<file path="config.mk">
export PLATFORM = asap7
export DESIGN_NAME = lmarv_cycle_sequencer
export DESIGN_NICKNAME = d
export VERILOG_FILES = /design/src/rtl/lmarv_cycle_sequencer.sv
export SDC_FILE = /design/constraint.sdc
export NUM_CORES = 1
export LEC_CHECK = 0
export ABC_AREA = 0
export BUFFER_PORTS_ARGS = -buffer_cell BUFx4_ASAP7_75t_R
export CAP_MARGIN = 20
export CELL_PAD_IN_SITES_DETAIL_PLACEMENT = 0
export CELL_PAD_IN_SITES_GLOBAL_PLACEMENT = 2
export CORE_ASPECT_RATIO = 1.1
export CORE_MARGIN = 1
export CORE_UTILIZATION = 37
export CORNER = TC
export DETAILED_ROUTE_END_ITERATION = 10
export HOLD_SLACK_MARGIN = 2.0
export PLACE_DENSITY_LB_ADDON = 0.15
export REMOVE_ABC_BUFFERS = 1
export SYNTH_ARGS = -nofsm -noshare
export SYNTH_HDL_FRONTEND = slang
export SYNTH_SLANG_ARGS = --single-unit
</file>
<file path="constraint.sdc">
# times in ps, capacitances in fF
create_clock -name cp -period 610 [get_ports cp]
set_input_delay 122 -clock cp [delete_from_list [all_inputs] [get_ports cp]]
set_output_delay 122 -clock cp [all_outputs]
set_load 5 [all_outputs]
</file>
<file path="src/rtl/lmarv_cycle_sequencer.sv">
// Instruction-cycle sequencer for the lmarv-1 core: FETCH/DECODE/EXEC/WB with memory
// handshakes and PC counter-chain controls. Optional memory timeout: SEQ_WAIT_TIMEOUT_EN.
module lmarv_cycle_sequencer #(
  parameter int unsigned WAIT_MAX = 15
) (
  input  logic        cp,
  input  logic        n_mr,
  input  logic        run,
  input  logic        halt_req,
  input  logic        mem_ready,
  input  logic        need_mem,
  input  logic        branch_taken,
  output logic [3:0]  phase,
  output logic        mem_req,
  output logic        ir_load,
  output logic        rf_we,
  output logic        pc_n_pe,
  output logic        pc_cep,
  output logic        pc_cet,
  output logic [15:0] retired,
  output logic        halted,
  output logic        fault
);

  typedef enum logic [2:0] {StIdle, StFetch, StDecode, StExec, StWb, StHalt} state_e;

  state_e      state_q, state_d;
  logic        mem_flag_q, mem_flag_d;
  logic        br_flag_q, br_flag_d;
  logic [15:0] retired_q, retired_d;
  logic        fault_q, fault_d;
  logic        timeout;

`ifdef SEQ_WAIT_TIMEOUT_EN
  logic [7:0] wait_cnt_q, wait_cnt_d;

  // Fires on the WAIT_MAX-th consecutive wait cycle; mem_ready on that cycle still wins.
  assign timeout = mem_req && !mem_ready && (wait_cnt_q == 8'(WAIT_MAX - 1));

  always_comb begin
    wait_cnt_d = wait_cnt_q;
    if ((state_d == StFetch && state_q != StFetch) ||
        (state_q == StDecode && need_mem)) begin
      wait_cnt_d = '0;
    end else if (mem_req && !mem_ready) begin
      wait_cnt_d = wait_cnt_q + 8'd1;
    end
  end

  always_ff @(posedge cp or negedge n_mr) begin
    if (!n_mr) begin
      wait_cnt_q <= '0;
    end else begin
      wait_cnt_q <= wait_cnt_d;
    end
  end
`else
  // WAIT_MAX only matters when the timeout is built.
  logic unused_wait_max;
  assign unused_wait_max = ^WAIT_MAX;
  assign timeout = 1'b0;
`endif

  always_ff @(posedge cp or negedge n_mr) begin
    if (!n_mr) begin
      state_q    <= StIdle;
      mem_flag_q <= 1'b0;
      br_flag_q  <= 1'b0;
      retired_q  <= '0;
      fault_q    <= 1'b0;
    end else begin
      state_q    <= state_d;
      mem_flag_q <= mem_flag_d;
      br_flag_q  <= br_flag_d;
      retired_q  <= retired_d;
      fault_q    <= fault_d;
    end
  end

  always_comb begin
    state_d    = state_q;
    mem_flag_d = mem_flag_q;
    br_flag_d  = br_flag_q;
    retired_d  = retired_q;
    fault_d    = fault_q;
    unique case (state_q)
      StIdle: begin
        if (run) state_d = StFetch;
      end
      StFetch: begin
        if (mem_ready) begin
          state_d = StDecode;
        end else if (timeout) begin
          state_d = StHalt;
          fault_d = 1'b1;
        end
      end
      StDecode: begin
        mem_flag_d = need_mem;
        state_d    = StExec;
      end
      StExec: begin
        if (!mem_flag_q || mem_ready) begin
          br_flag_d = branch_taken;
          state_d   = StWb;
        end else if (timeout) begin
          state_d = StHalt;
          fault_d = 1'b1;
        end
      end
      StWb: begin
        retired_d = retired_q + 16'd1;
        if (halt_req)  state_d = StHalt;
        else if (run)  state_d = StFetch;
        else           state_d = StIdle;
      end
      StHalt: ;
      default: state_d = StIdle;
    endcase
  end

  always_comb begin
    phase   = 4'b0000;
    mem_req = 1'b0;
    ir_load = 1'b0;
    rf_we   = 1'b0;
    pc_n_pe = 1'b1;
    pc_cep  = 1'b0;
    pc_cet  = 1'b0;
    unique case (state_q)
      StFetch: begin
        phase   = 4'b0001;
        mem_req = 1'b1;
        ir_load = mem_ready;
      end
      StDecode: phase = 4'b0010;
      StExec: begin
        phase   = 4'b0100;
        mem_req = mem_flag_q;
      end
      StWb: begin
        phase   = 4'b1000;
        rf_we   = 1'b1;
        // Branch loads the target; otherwise the chain counts one word.
        pc_n_pe = !br_flag_q;
        pc_cep  = !br_flag_q;
        pc_cet  = !br_flag_q;
      end
      default: ;
    endcase
  end

  assign retired = retired_q;
  assign halted  = (state_q == StHalt);
  assign fault   = fault_q;

endmodule

</file>
After elaboration in Yosys (flattened, before gate mapping) --
Cells that the tools add are included.
Storage, ports and cells: output and inout port bits 28, input port bits 7, bits in registers 21, word-level logic and storage cells 32
Operators by class: eq/ne operators 8, reduce and logical (&&, ||, !) cells 6, mux-type cells 12, bitwise gates (word level) 1, add/sub/neg operators 1
Operators by type and width (count):
- 3-bit one-hot mux with 6 select lines | 1
- 16-bit by 1-bit adder with 16-bit output, second input constant | 1
- 4-bit one-hot mux with 4 select lines | 1
- 3-bit two-way mux | 4
- 3-bit by 2-bit == test with 1-bit output, second input constant | 2
- 3-bit == test, second input constant | 2
- 2-bit inequality test, second input constant | 3
- 1-bit two-way mux | 5
- 4-bit AND reduction | 1
- 3-bit by 1-bit == test with 1-bit output, second input constant | 1
- 3-bit logical NOT | 1
- 1-bit logical NOT | 2
- 1-bit one-hot mux with 2 select lines | 1
- 2-bit AND reduction | 1
- 1-bit logical OR | 1
- 1-bit NOT | 1

Longest topological paths before layout --
Gate-level depths: netlist of the first run.
depth in word-level cells 4, gate-level depth with buffers 5, gate-level depth less buffers 4

Least setup slack after synthesis of the first run --
OpenSTA, ideal clock, no wires.
path type register to output, from reg state_q[1], to out pc_cet, setup slack 269.0 ps, stages on the path, launching flop included 6, buffers on the path 3, arrival time 219.0 ps, cell sequence DFFASRHQNx1 BUFx2 AND3x1 BUFx2 AND2x2 BUFx2
Between the ends: word-level cells in the longest chain between the ends 2
RTL lines:
- start, declared | line 27 | state_e state_q, state_d;
- start signal, assigned | line 66 | state_q <= StIdle;
- start signal, assigned | line 72 | state_q <= state_d;
- 3-bit == test
- 1-bit two-way mux
- end, declared | line 19 | output logic pc_cet,
Every way passes these cells.

Worst setup path in the final report of the first run --
from reg state_q[2], to out pc_cet
Between the ends: word-level cells in the longest chain between the ends 2
RTL lines:
- 3-bit == test | line 130 | unique case (state_q)
- 1-bit two-way mux | line 130
Every way passes these cells.

==> flow_results.xml, run 1 <==
<?xml version="1.0" encoding="UTF-8"?>
<metrics>
  <group name="placed_design">
    <metric name="routabilityCongestion" unit="">0.498</metric>
    <metric name="place.detailed.hpwl" unit="um">239</metric>
    <metric name="place_inst" unit="">217</metric>
    <metric name="io_buffer_count" unit="">33</metric>
  </group>
  <group name="yosys">
    <metric name="synthesis.yosys.warnings" unit="">1</metric>
    <metric name="yosysUniqueCellTypes" unit="">23</metric>
    <metric name="number_of_storage_elements_in_the_synthesis_netlist" unit="">21</metric>
    <metric name="synth_top_area_share" unit="%">46.4</metric>
    <metric name="post-synth-top-area-cell" unit="">DFFASRHQNx1</metric>
    <metric name="postSynth.asyncResetShare" unit="%">100</metric>
    <metric name="syn-instance-count" unit="">122</metric>
    <metric name="synth-seq-area-share" unit="%">46.4</metric>
    <metric name="synthesis.area_per_instance" unit="sq um">0.141</metric>
    <metric name="mappedNetlistArea" unit="sq um">17.2</metric>
    <metric name="most_common_flop_cell_mapped_by_yosys" unit="">DFFASRHQNx1</metric>
    <metric name="top_cells_by_area_synth" unit="">DFFASRHQNx1, XNOR2x2, INVx1, XNOR2x1, OR3x1</metric>
  </group>
  <group name="worst_hold_path">
    <metric name="hold_path_class" unit="">register to register</metric>
    <metric name="worst_hold_path.num_cells" unit="">2</metric>
    <metric name="hold_path.startpoint" unit="">retired[15]</metric>
  </group>
  <group name="layout">
    <metric name="antennaDiodeCount" unit="">0</metric>
    <metric name="area.growth.synth_to_final" unit="%">30.6</metric>
    <metric name="final_net_count" unit="">177</metric>
    <metric name="final_layout_size_suffix_gt1_share" unit="%">33.1</metric>
    <metric name="final_cells" unit="">221</metric>
    <metric name="final_core_util" unit="%">49.7</metric>
  </group>
  <group name="floorplanning">
    <metric name="initial_utilization" unit="%">38.0</metric>
    <metric name="rows" unit="">26</metric>
    <metric name="chipWidth" unit="um">8.49</metric>
    <metric name="boundaryPins" unit="">35</metric>
    <metric name="fp.dieH" unit="um">9.14</metric>
    <metric name="design.core.area" unit="sq um">45.1</metric>
    <metric name="design.die.area" unit="sq um">77.6</metric>
  </group>
  <group name="setup_path">
    <metric name="critical_path.top_delay_family" unit="">flip-flops</metric>
    <metric name="cp_slowest_stage_delay" unit="ps">99</metric>
    <metric name="critical_path.startpoint_type" unit="">register</metric>
    <metric name="worst-path-stages" unit="">4</metric>
    <metric name="reg2reg_setup_slack" unit="ps">305</metric>
    <metric name="crit_path_cell_trace" unit="">INVx1, AND3x1, AND2x2, BUFx4</metric>
    <metric name="worstPathRequired" unit="ps">488</metric>
    <metric name="critPathSlowestCell" unit="">DFFASRHQNx1</metric>
    <metric name="timing.rr.start" unit="">state_q[0]</metric>
    <metric name="critical_path_class" unit="">register to output port</metric>
    <metric name="arrival" unit="ps">296</metric>
    <metric name="timing.critical_path.to_type" unit="">output port</metric>
    <metric name="endpoint" unit="">pc_cet</metric>
    <metric name="critical_path_buf_inv_count" unit="">2</metric>
    <metric name="reg2reg_to" unit="">retired[9]</metric>
    <metric name="rr_worst_depth" unit="">4</metric>
    <metric name="crit_path_start" unit="">state_q[2]</metric>
    <metric name="critical_path.max_fanout" unit="">11</metric>
  </group>
  <group name="flow_run">
    <metric name="maxCapViolations" unit="">0</metric>
  </group>
  <group name="clock_tree">
    <metric name="cts.sinks" unit="">21</metric>
    <metric name="cts_max_path_buffers" unit="">2</metric>
    <metric name="clk_transition_reported_paths" unit="ps">35</metric>
    <metric name="postCtsHoldBufs" unit="">0</metric>
    <metric name="worstSkewPairLatency" unit="ps">47</metric>
    <metric name="ctsRootBufferMaster" unit="">BUFx2</metric>
    <metric name="post_cts.resized_instances" unit="">0</metric>
    <metric name="ctsHtreeMaxLevel" unit="">1</metric>
    <metric name="numCtsBuffers" unit="">3</metric>
    <metric name="cts_tree" unit="">built</metric>
    <metric name="post_cts.repair.setup_buffers" unit="">0</metric>
  </group>
  <group name="global_route">
    <metric name="global_route_wire_length_before_repair" unit="um">497</metric>
    <metric name="global_route.usage.total" unit="%">4.97</metric>
    <metric name="grt_start_max_net_pins" unit="">22</metric>
    <metric name="global_route.overflow_total" unit="">0</metric>
    <metric name="number_of_global_route_vias_before_repair" unit="">1135</metric>
  </group>
  <group name="sta">
    <metric name="final_max_slew_viol_count" unit="">0</metric>
    <metric name="min_period_over_period" unit="%">68.5</metric>
    <metric name="timing.setup.tns" unit="ps">0</metric>
    <metric name="max-slew-margin-rel" unit="%">69.1</metric>
    <metric name="timing.final.hold_violations" unit="">0</metric>
    <metric name="fin_worst_skew" unit="ps">3.61</metric>
    <metric name="hold_ws" unit="ps">64.6</metric>
    <metric name="rsz0062_at_grt" unit="">false</metric>
    <metric name="max_freq" unit="GHz">2.39</metric>
    <metric name="min_period" unit="ps">418</metric>
    <metric name="worst-slew-pin-transition" unit="ps">98.8</metric>
    <metric name="setup_viol" unit="">0</metric>
  </group>
  <group name="drt">
    <metric name="finalWirelength" unit="um">306</metric>
    <metric name="route.detailed.drc" unit="">0</metric>
    <metric name="dr_wl_m4" unit="um">27</metric>
    <metric name="routed-wl-m3" unit="um">146</metric>
    <metric name="via_cell_ratio" unit="">5.29</metric>
    <metric name="m2Wirelength" unit="um">118</metric>
    <metric name="postRouteAntennaNets" unit="">0</metric>
    <metric name="routed_wl_per_cell" unit="um">1.38</metric>
    <metric name="drt_pass1_iterations" unit="">2</metric>
    <metric name="dr_total_vias" unit="">1170</metric>
    <metric name="drt-initial-drc-count" unit="">23</metric>
  </group>
  <group name="power">
    <metric name="worst_ir_drop_vdd" unit="uV">995</metric>
    <metric name="power_density" unit="nW/um^2">6810</metric>
    <metric name="lkg_pwr" unit="nW">17.6</metric>
    <metric name="report.power.total" unit="W">0.000153</metric>
  </group>
  <group name="outcome">
    <metric name="status" unit="">complete, no violations</metric>
  </group>
</metrics>
==> layout make-up <==
cell class | instances | area, sq um
tie | 22 | 0.962
multi-input combinational | 67 | 7.35
fill | 256 | 22.7
timing repair buffer | 33 | 3.37
clock buffer | 4 | 0.292
inverter | 22 | 0.962
sequential | 21 | 7.96
tap | 52 | 1.52
==> tightest hold or removal path: stages (launching register included) <==
cell	delay, ps
DFFASRHQNx1	59
INVx1	16
XNOR2x1	10
==> cell usage in the layout, fill, tap and decap left out <==
master and count:
AND2x2 7, AND3x1 7, AO21x1 3, AO22x1 1, AO32x1 1, AOI211x1 1
AOI21x1 1, BUFx2 4, BUFx4 33, DFFASRHQNx1 21, INVx1 22, NAND2x1 4
NOR2x1 5, OA211x2 1, OA21x2 4, OAI21x1 3, OR3x1 8, OR4x1 6
OR5x1 3, TIEHIx1 21, TIELOx1 1, XNOR2x1 5, XNOR2x2 7
==> how the worst min path moves through the flow <==
stage,end
after floorplan,br_flag_q
after CTS,retired[15]
after global placement,retired[15]
after detailed placement,retired[15]
final,retired[15]
after global routing,retired[15]
==> logic make-up (layout without fill, tap and decap cells) <==
| logic type | count (synthesis) | after routing | share of synthesized area, % |
|---|---|---|---|
| compound gates | 15 | 15 | 9.77 |
| xor+xnor | 12 | 12 | 11.6 |
| other cells | 2 | 22 | 0.510 |
| buf+inv | 32 | 59 | 10.3 |
| flops | 21 | 21 | 46.4 |
| simple gates | 40 | 40 | 21.4 |
==> state kept, by name, indices dropped and copies added, names as in the netlist <==
name,count
state_q,3
retired,16
mem_flag_q,1
br_flag_q,1
==> stage by stage <==
step                worst slack [ps]  area, sq um
floorplan                        227         17.2
global placement                 252         22.1
detailed placement               249         22.1
CTS                              190         22.4
global route                     176         22.4
finish                           192         22.4
==> cell usage after synthesis, types with 3 or more instances <==
cell	instances
INVx1	22
DFFASRHQNx1	21
BUFx2	9
OR3x1	8
AND2x2	7
AND3x1	7
XNOR2x2	7
OR4x1	6
NOR2x1	5
XNOR2x1	5
NAND2x1	4
OA21x2	4
AO21x1	3
OAI21x1	3
OR5x1	3
==> where the power goes <==
part	switching, W	internal, W	total (W)
clock network	0.0000122	0.00000671	0.0000189
logic	0.0000420	0.0000374	0.0000794
registers	0.0000128	0.0000414	0.0000542
total	0.0000670	0.0000855	0.000153
==> routing by layer <==
metal,vias up,share of wire (%),track usage [%]
M1,452,-,-
M2,621,39,11.0
M3,74,48,9.53
M4,23,8.8,1.77
M5,0,4.6,2.11
M6,0,0,0
M7,-,0,0
Note: power is estimated with default switching activity, not from simulation.
==> inputs of run 2 (changes only) <==
--- a/config.mk
+++ b/config.mk
@@ -12,7 +12,7 @@
 export CELL_PAD_IN_SITES_GLOBAL_PLACEMENT = 2
 export CORE_ASPECT_RATIO = 1.1
 export CORE_MARGIN = 1
-export CORE_UTILIZATION = 37
+export CORE_UTILIZATION = 31
 export CORNER = TC
 export DETAILED_ROUTE_END_ITERATION = 10
 export HOLD_SLACK_MARGIN = 2.0
==> constraint.sdc (replaced) <==
# times in ps, capacitances in fF
create_clock -name cp -period 375 [get_ports cp]
set_input_delay 75 -clock cp [delete_from_list [all_inputs] [get_ports cp]]
set_output_delay 75 -clock cp [all_outputs]
set_load 5 [all_outputs]
==> flow_results.xml, run 2 (synthesized netlist as in run 1, its figures left out) <==
<?xml version="1.0" encoding="UTF-8"?>
<metrics>
  <group name="outcome">
    <metric name="status" unit="">complete, no violations</metric>
  </group>
  <group name="sta">
    <metric name="fin_worst_skew" unit="ps">4.53</metric>
    <metric name="timing.setup.tns" unit="ps">0</metric>
    <metric name="worst-slew-pin-transition" unit="ps">99.9</metric>
    <metric name="rsz0062_at_grt" unit="">false</metric>
    <metric name="hold_ws" unit="ps">28.5</metric>
    <metric name="setup_viol" unit="">0</metric>
    <metric name="max-slew-margin-rel" unit="%">68.8</metric>
    <metric name="min_period_over_period" unit="%">90.9</metric>
    <metric name="final_critical_path_setup_slack" unit="ps">34.3</metric>
    <metric name="max_freq" unit="GHz">2.93</metric>
    <metric name="final_max_slew_viol_count" unit="">0</metric>
    <metric name="min_period" unit="ps">341</metric>
    <metric name="timing.final.hold_violations" unit="">0</metric>
  </group>
  <group name="clock_tree">
    <metric name="cts.sinks" unit="">21</metric>
    <metric name="post_cts.repair.setup_buffers" unit="">0</metric>
    <metric name="postCtsHoldBufs" unit="">0</metric>
    <metric name="cts_max_path_buffers" unit="">2</metric>
    <metric name="ctsHtreeMaxLevel" unit="">1</metric>
    <metric name="cts_tree" unit="">built</metric>
    <metric name="ctsRootBufferMaster" unit="">BUFx2</metric>
    <metric name="post_cts.resized_instances" unit="">0</metric>
    <metric name="numCtsBuffers" unit="">3</metric>
    <metric name="worstSkewPairLatency" unit="ps">47</metric>
    <metric name="clk_transition_reported_paths" unit="ps">34</metric>
  </group>
  <group name="layout">
    <metric name="largest_register_ffs" unit="">16</metric>
    <metric name="final_layout_size_suffix_gt1_share" unit="%">33.5</metric>
    <metric name="area.growth.synth_to_final" unit="%">31.8</metric>
    <metric name="antennaDiodeCount" unit="">0</metric>
    <metric name="final_net_count" unit="">178</metric>
    <metric name="layout_common_cells" unit="">BUFx4, INVx1, DFFASRHQNx1, TIEHIx1, OR3x1</metric>
    <metric name="mostFrequentLayoutCell" unit="">BUFx4</metric>
  </group>
  <group name="floorplanning">
    <metric name="design.core.area" unit="sq um">53.1</metric>
    <metric name="initial_utilization" unit="%">32.3</metric>
    <metric name="design.die.area" unit="sq um">89.1</metric>
    <metric name="boundaryPins" unit="">35</metric>
    <metric name="chipWidth" unit="um">9.09</metric>
    <metric name="fp.dieH" unit="um">9.80</metric>
    <metric name="rows" unit="">28</metric>
  </group>
  <group name="power">
    <metric name="power_density" unit="nW/um^2">11000</metric>
    <metric name="worst_ir_drop_vdd" unit="uV">1890</metric>
    <metric name="lkg_pwr" unit="nW">17.8</metric>
  </group>
  <group name="global_route">
    <metric name="grt_start_max_net_pins" unit="">22</metric>
    <metric name="number_of_global_route_vias_before_repair" unit="">1138</metric>
    <metric name="global_route.overflow_total" unit="">0</metric>
    <metric name="global_route.usage.total" unit="%">4.39</metric>
    <metric name="global_route_wire_length_before_repair" unit="um">503</metric>
  </group>
  <group name="worst_hold_path">
    <metric name="hold_path_class" unit="">primary input to async pin</metric>
  </group>
  <group name="flow_run">
    <metric name="maxCapViolations" unit="">0</metric>
  </group>
  <group name="drt">
    <metric name="finalWirelength" unit="um">310</metric>
    <metric name="route.detailed.drc" unit="">0</metric>
    <metric name="m2Wirelength" unit="um">120</metric>
    <metric name="postRouteAntennaNets" unit="">0</metric>
    <metric name="routed-wl-m3" unit="um">150</metric>
    <metric name="routed_wl_per_cell" unit="um">1.37</metric>
    <metric name="via_cell_ratio" unit="">5.24</metric>
    <metric name="drt-initial-drc-count" unit="">29</metric>
    <metric name="highest_routing_layer_actually_used" unit="">M5</metric>
    <metric name="dr_wl_m4" unit="um">23</metric>
    <metric name="dr_total_vias" unit="">1185</metric>
    <metric name="drt_pass1_iterations" unit="">2</metric>
  </group>
  <group name="setup_path">
    <metric name="timing.rr.start" unit="">state_q[0]</metric>
    <metric name="critical_path_class" unit="">register to output port</metric>
    <metric name="rr_worst_depth" unit="">4</metric>
    <metric name="critical_path.max_fanout" unit="">11</metric>
    <metric name="arrival" unit="ps">266</metric>
    <metric name="reg2reg_setup_slack" unit="ps">71</metric>
    <metric name="endpoint" unit="">ir_load</metric>
    <metric name="worstPathRequired" unit="ps">300</metric>
    <metric name="critical_path.startpoint_type" unit="">register</metric>
    <metric name="reg2reg_to" unit="">retired[9]</metric>
    <metric name="timing.critical_path.to_type" unit="">output port</metric>
    <metric name="crit_path_start" unit="">state_q[0]</metric>
  </group>
  <group name="placed_design">
    <metric name="routabilityCongestion" unit="">0.508</metric>
    <metric name="place_ws" unit="ps">77.5</metric>
    <metric name="io_buffer_count" unit="">33</metric>
    <metric name="place.detailed.hpwl" unit="um">242</metric>
  </group>
</metrics>
## run 2: worst min-delay path by stage
stage / end / startpoint / cells after the start / slack, ps
detailed placement: retired[15] / retired[15] / 2 / 68
finish: retired[2] / n_mr / 1 / 28
global route: retired[2] / n_mr / 1 / 27
global placement: retired[15] / retired[15] / 2 / 68
CTS: retired[9] / n_mr / 1 / 28
floorplan: br_flag_q / n_mr / 0 / 54
## run 2: layout make-up
cell class                      instances  area, sq um
Clock buffer                            4        0.292
Fill cell                             291         30.5
Inverter                               22        0.962
Multi-Input combinational cell         67         7.35
Sequential cell                        21         7.96
Tap cell                               56         1.63
Tie cell                               22        0.962
Timing Repair Buffer                   34         3.46
## run 2: metrics by stage
stage | power, W | util, % | cells | cell area, sq um
after global routing | 0.000259 | 42.6 | 226 | 22.6
final | 0.000249 | 42.6 | 226 | 22.6
after CTS | 0.000252 | 42.6 | 226 | 22.6
after global placement | 0.000221 | 42.1 | 222 | 22.3
after floorplan | 0.000180 | - | 132 | 17.2
after detailed placement | 0.000222 | 42.1 | 222 | 22.3
## run 2: layer usage
| layer | vias up | track usage, % |
|---|---|---|
| M1 | 453 | - |
| M4 | 22 | 1.92 |
| M6 | 0 | 0 |
| M2 | 657 | 9.57 |
| M3 | 53 | 8.08 |
| M7 | - | 0 |
| M5 | 0 | 2.08 |
## run 2: power breakdown
| group | leakage, nW | internal, W | switching, W |
|---|---|---|---|
| clock network | 0.273 | 0.0000109 | 0.0000196 |
| registers | 3.23 | 0.0000673 | 0.0000185 |
| logic | 14.3 | 0.0000619 | 0.0000711 |
| total | 17.8 | 0.000140 | 0.000109 |
## run 2: worst max-delay path, cell delays in order, from the launching register on
cell and delay, ps:
DFFASRHQNx1 82, INVx1 49, AND3x1 37, AND2x2 21, BUFx4 28
==> inputs of run 3 (changes only) <==
--- a/config.mk
+++ b/config.mk
@@ -17,6 +17,7 @@
 export DETAILED_ROUTE_END_ITERATION = 10
 export HOLD_SLACK_MARGIN = 2.0
 export PLACE_DENSITY_LB_ADDON = 0.15
+export RECOVER_POWER = 50
 export REMOVE_ABC_BUFFERS = 1
 export SYNTH_ARGS = -nofsm -noshare
 export SYNTH_HDL_FRONTEND = slang
==> flow_results.xml, run 3 (synthesized netlist as in run 1, its figures left out) <==
<?xml version="1.0" encoding="UTF-8"?>
<metrics>
  <group name="global_route">
    <metric name="number_of_global_route_vias_before_repair" unit="">1138</metric>
    <metric name="global_route_wire_length_before_repair" unit="um">503</metric>
    <metric name="global_route.usage.total" unit="%">4.39</metric>
    <metric name="global_route.overflow_total" unit="">0</metric>
    <metric name="grt_start_max_net_pins" unit="">22</metric>
  </group>
  <group name="setup_path">
    <metric name="critical_path.startpoint_type" unit="">register</metric>
    <metric name="arrival" unit="ps">266</metric>
    <metric name="rr_worst_depth" unit="">4</metric>
    <metric name="critPathSlowestCell" unit="">DFFASRHQNx1</metric>
    <metric name="reg2reg_to" unit="">retired[9]</metric>
    <metric name="timing.rr.start" unit="">state_q[0]</metric>
    <metric name="critical_path.max_fanout" unit="">11</metric>
    <metric name="worstPathRequired" unit="ps">300</metric>
    <metric name="critical_path_buf_inv_count" unit="">2</metric>
    <metric name="timing.critical_path.to_type" unit="">output port</metric>
    <metric name="critical_path_class" unit="">register to output port</metric>
    <metric name="cp_slowest_stage_delay" unit="ps">82</metric>
    <metric name="reg2reg_setup_slack" unit="ps">71</metric>
    <metric name="crit_path_cell_trace" unit="">INVx1, AND3x1, AND2x2, BUFx4</metric>
    <metric name="critical_path.top_delay_family" unit="">flip-flops</metric>
  </group>
  <group name="layout">
    <metric name="fillerInstances" unit="">291</metric>
    <metric name="largest_register_ffs" unit="">16</metric>
    <metric name="mostFrequentLayoutCell" unit="">BUFx4</metric>
    <metric name="final_net_count" unit="">178</metric>
    <metric name="layout_common_cells" unit="">BUFx4, INVx1, DFFASRHQNx1, TIEHIx1, OR3x1</metric>
    <metric name="antennaDiodeCount" unit="">0</metric>
    <metric name="final_layout_size_suffix_gt1_share" unit="%">33.5</metric>
    <metric name="area.growth.synth_to_final" unit="%">31.6</metric>
  </group>
  <group name="drt">
    <metric name="routed_wl_per_cell" unit="um">1.37</metric>
    <metric name="finalWirelength" unit="um">310</metric>
    <metric name="m2Wirelength" unit="um">120</metric>
    <metric name="postRouteAntennaNets" unit="">0</metric>
    <metric name="via_cell_ratio" unit="">5.24</metric>
    <metric name="dr_wl_m4" unit="um">23</metric>
    <metric name="drt_pass1_iterations" unit="">2</metric>
    <metric name="route.detailed.drc" unit="">0</metric>
    <metric name="routed-wl-m3" unit="um">150</metric>
    <metric name="drt-initial-drc-count" unit="">29</metric>
    <metric name="dr_total_vias" unit="">1185</metric>
  </group>
  <group name="sta">
    <metric name="worst-slew-pin-transition" unit="ps">99.9</metric>
    <metric name="max-slew-margin-rel" unit="%">68.8</metric>
    <metric name="timing.setup.tns" unit="ps">0</metric>
    <metric name="final_critical_path_setup_slack" unit="ps">34.3</metric>
    <metric name="final_max_slew_viol_count" unit="">0</metric>
    <metric name="setup_viol" unit="">0</metric>
    <metric name="fin_worst_skew" unit="ps">4.53</metric>
    <metric name="timing.final.hold_violations" unit="">0</metric>
    <metric name="max_freq" unit="GHz">2.93</metric>
    <metric name="min_period" unit="ps">341</metric>
    <metric name="rsz0062_at_grt" unit="">false</metric>
    <metric name="min_period_over_period" unit="%">90.9</metric>
  </group>
  <group name="power">
    <metric name="combinationalPowerShare" unit="%">53.3</metric>
    <metric name="power.sequential.fraction" unit="%">34.4</metric>
    <metric name="worst_ir_drop_vdd" unit="uV">1890</metric>
    <metric name="lkg_pwr" unit="nW">17.7</metric>
    <metric name="netSwitchingFraction" unit="%">43.8</metric>
    <metric name="power_density" unit="nW/um^2">11000</metric>
    <metric name="internal_power" unit="W">0.000140</metric>
    <metric name="clkPwrFrac" unit="%">12.2</metric>
    <metric name="power.net_switching" unit="W">0.000109</metric>
  </group>
  <group name="placed_design">
    <metric name="routabilityCongestion" unit="">0.508</metric>
    <metric name="io_buffer_count" unit="">33</metric>
    <metric name="place_ws" unit="ps">77.5</metric>
    <metric name="place.detailed.hpwl" unit="um">242</metric>
  </group>
  <group name="clock_tree">
    <metric name="postCtsHoldBufs" unit="">0</metric>
    <metric name="ctsHtreeMaxLevel" unit="">1</metric>
    <metric name="post_cts.repair.setup_buffers" unit="">0</metric>
    <metric name="cts_tree" unit="">built</metric>
    <metric name="clk_transition_reported_paths" unit="ps">36</metric>
    <metric name="post_cts.resized_instances" unit="">0</metric>
    <metric name="numCtsBuffers" unit="">3</metric>
    <metric name="cts_max_path_buffers" unit="">2</metric>
    <metric name="worstSkewPairLatency" unit="ps">47</metric>
    <metric name="cts.sinks" unit="">21</metric>
    <metric name="ctsRootBufferMaster" unit="">BUFx2</metric>
  </group>
  <group name="floorplanning">
    <metric name="chipWidth" unit="um">9.09</metric>
    <metric name="fp.dieH" unit="um">9.80</metric>
    <metric name="boundaryPins" unit="">35</metric>
    <metric name="design.core.area" unit="sq um">53.1</metric>
    <metric name="initial_utilization" unit="%">32.3</metric>
    <metric name="rows" unit="">28</metric>
    <metric name="design.die.area" unit="sq um">89.1</metric>
  </group>
  <group name="outcome">
    <metric name="status" unit="">complete, no violations</metric>
  </group>
  <group name="worst_hold_path">
    <metric name="hold_path_class" unit="">primary input to async pin</metric>
  </group>
  <group name="flow_run">
    <metric name="maxCapViolations" unit="">0</metric>
  </group>
</metrics>
-- run 3: cell count changes in the layout (fill, tap and decap cells not counted) --
cell	before	now
BUFx4	33	32
BUFx2	4	5
-- run 3: power by group through the flow --
stage | clock [W] | sequential [W] | combinational [W]
2_1_floorplan | 0 | 0.0000873 | 0.0000924
3_3_place_gp | 0 | 0.0000873 | 0.000134
3_5_place_dp | 0 | 0.0000878 | 0.000134
4_1_cts | 0.0000318 | 0.0000860 | 0.000134
5_1_grt | 0.0000329 | 0.0000873 | 0.000139
6_report | 0.0000305 | 0.0000858 | 0.000133
-- run 3: worst reg2reg max path, delay by kind of cell (launching register included) --
family	cells	stage delay, ps
xor gates and xnor gates	1	30
buffers and inverters	1	44
DFF	1	81
and+or+nand+nor	2	136
-- run 3: area by class of cell --
type                            count  area (sq um)  share of cell area, %
Inverter                           22         0.962                   4.26
Sequential cell                    21          7.96                   35.2
Tap cell                           56          1.63                   7.23
Tie cell                           22         0.962                   4.26
Timing Repair Buffer               34          3.43                   15.2
Multi-Input combinational cell     67          7.35                   32.5
Clock buffer                        4         0.292                   1.29
-- run 3: per-layer routing --
metal / vias to the layer above / share of wire [%] / global-route usage, %
M7: - / 0 / 0
M6: 0 / 0 / 0
M5: 0 / 5.2 / 2.08
M4: 22 / 7.4 / 1.92
M3: 53 / 48 / 8.08
M2: 657 / 39 / 9.57
M1: 453 / - / -
-- run 3: how the worst max path moves through the flow --
stage	start	endpoint	slack (ps)	cells after the start
floorplan	state_q[2]	pc_cep	39	3
global placement	state_q[0]	retired[15]	80	4
CTS	state_q[0]	ir_load	34	4
global route	state_q[0]	ir_load	22	4
detailed placement	state_q[0]	retired[15]	78	4
finish	state_q[0]	ir_load	34	4
-- run 3: per-stage QoR --
stage	utilization [%]	std cells	hold WS, ps	power [W]	area, sq um
final	42.6	226	33.8	0.000249	22.6
after global routing	42.6	226	34.2	0.000259	22.6
after CTS	42.6	226	28.4	0.000252	22.6
after detailed placement	42.1	222	68.0	0.000222	22.3
after global placement	42.1	222	68.3	0.000221	22.3
after floorplan	-	132	53.8	0.000180	17.2
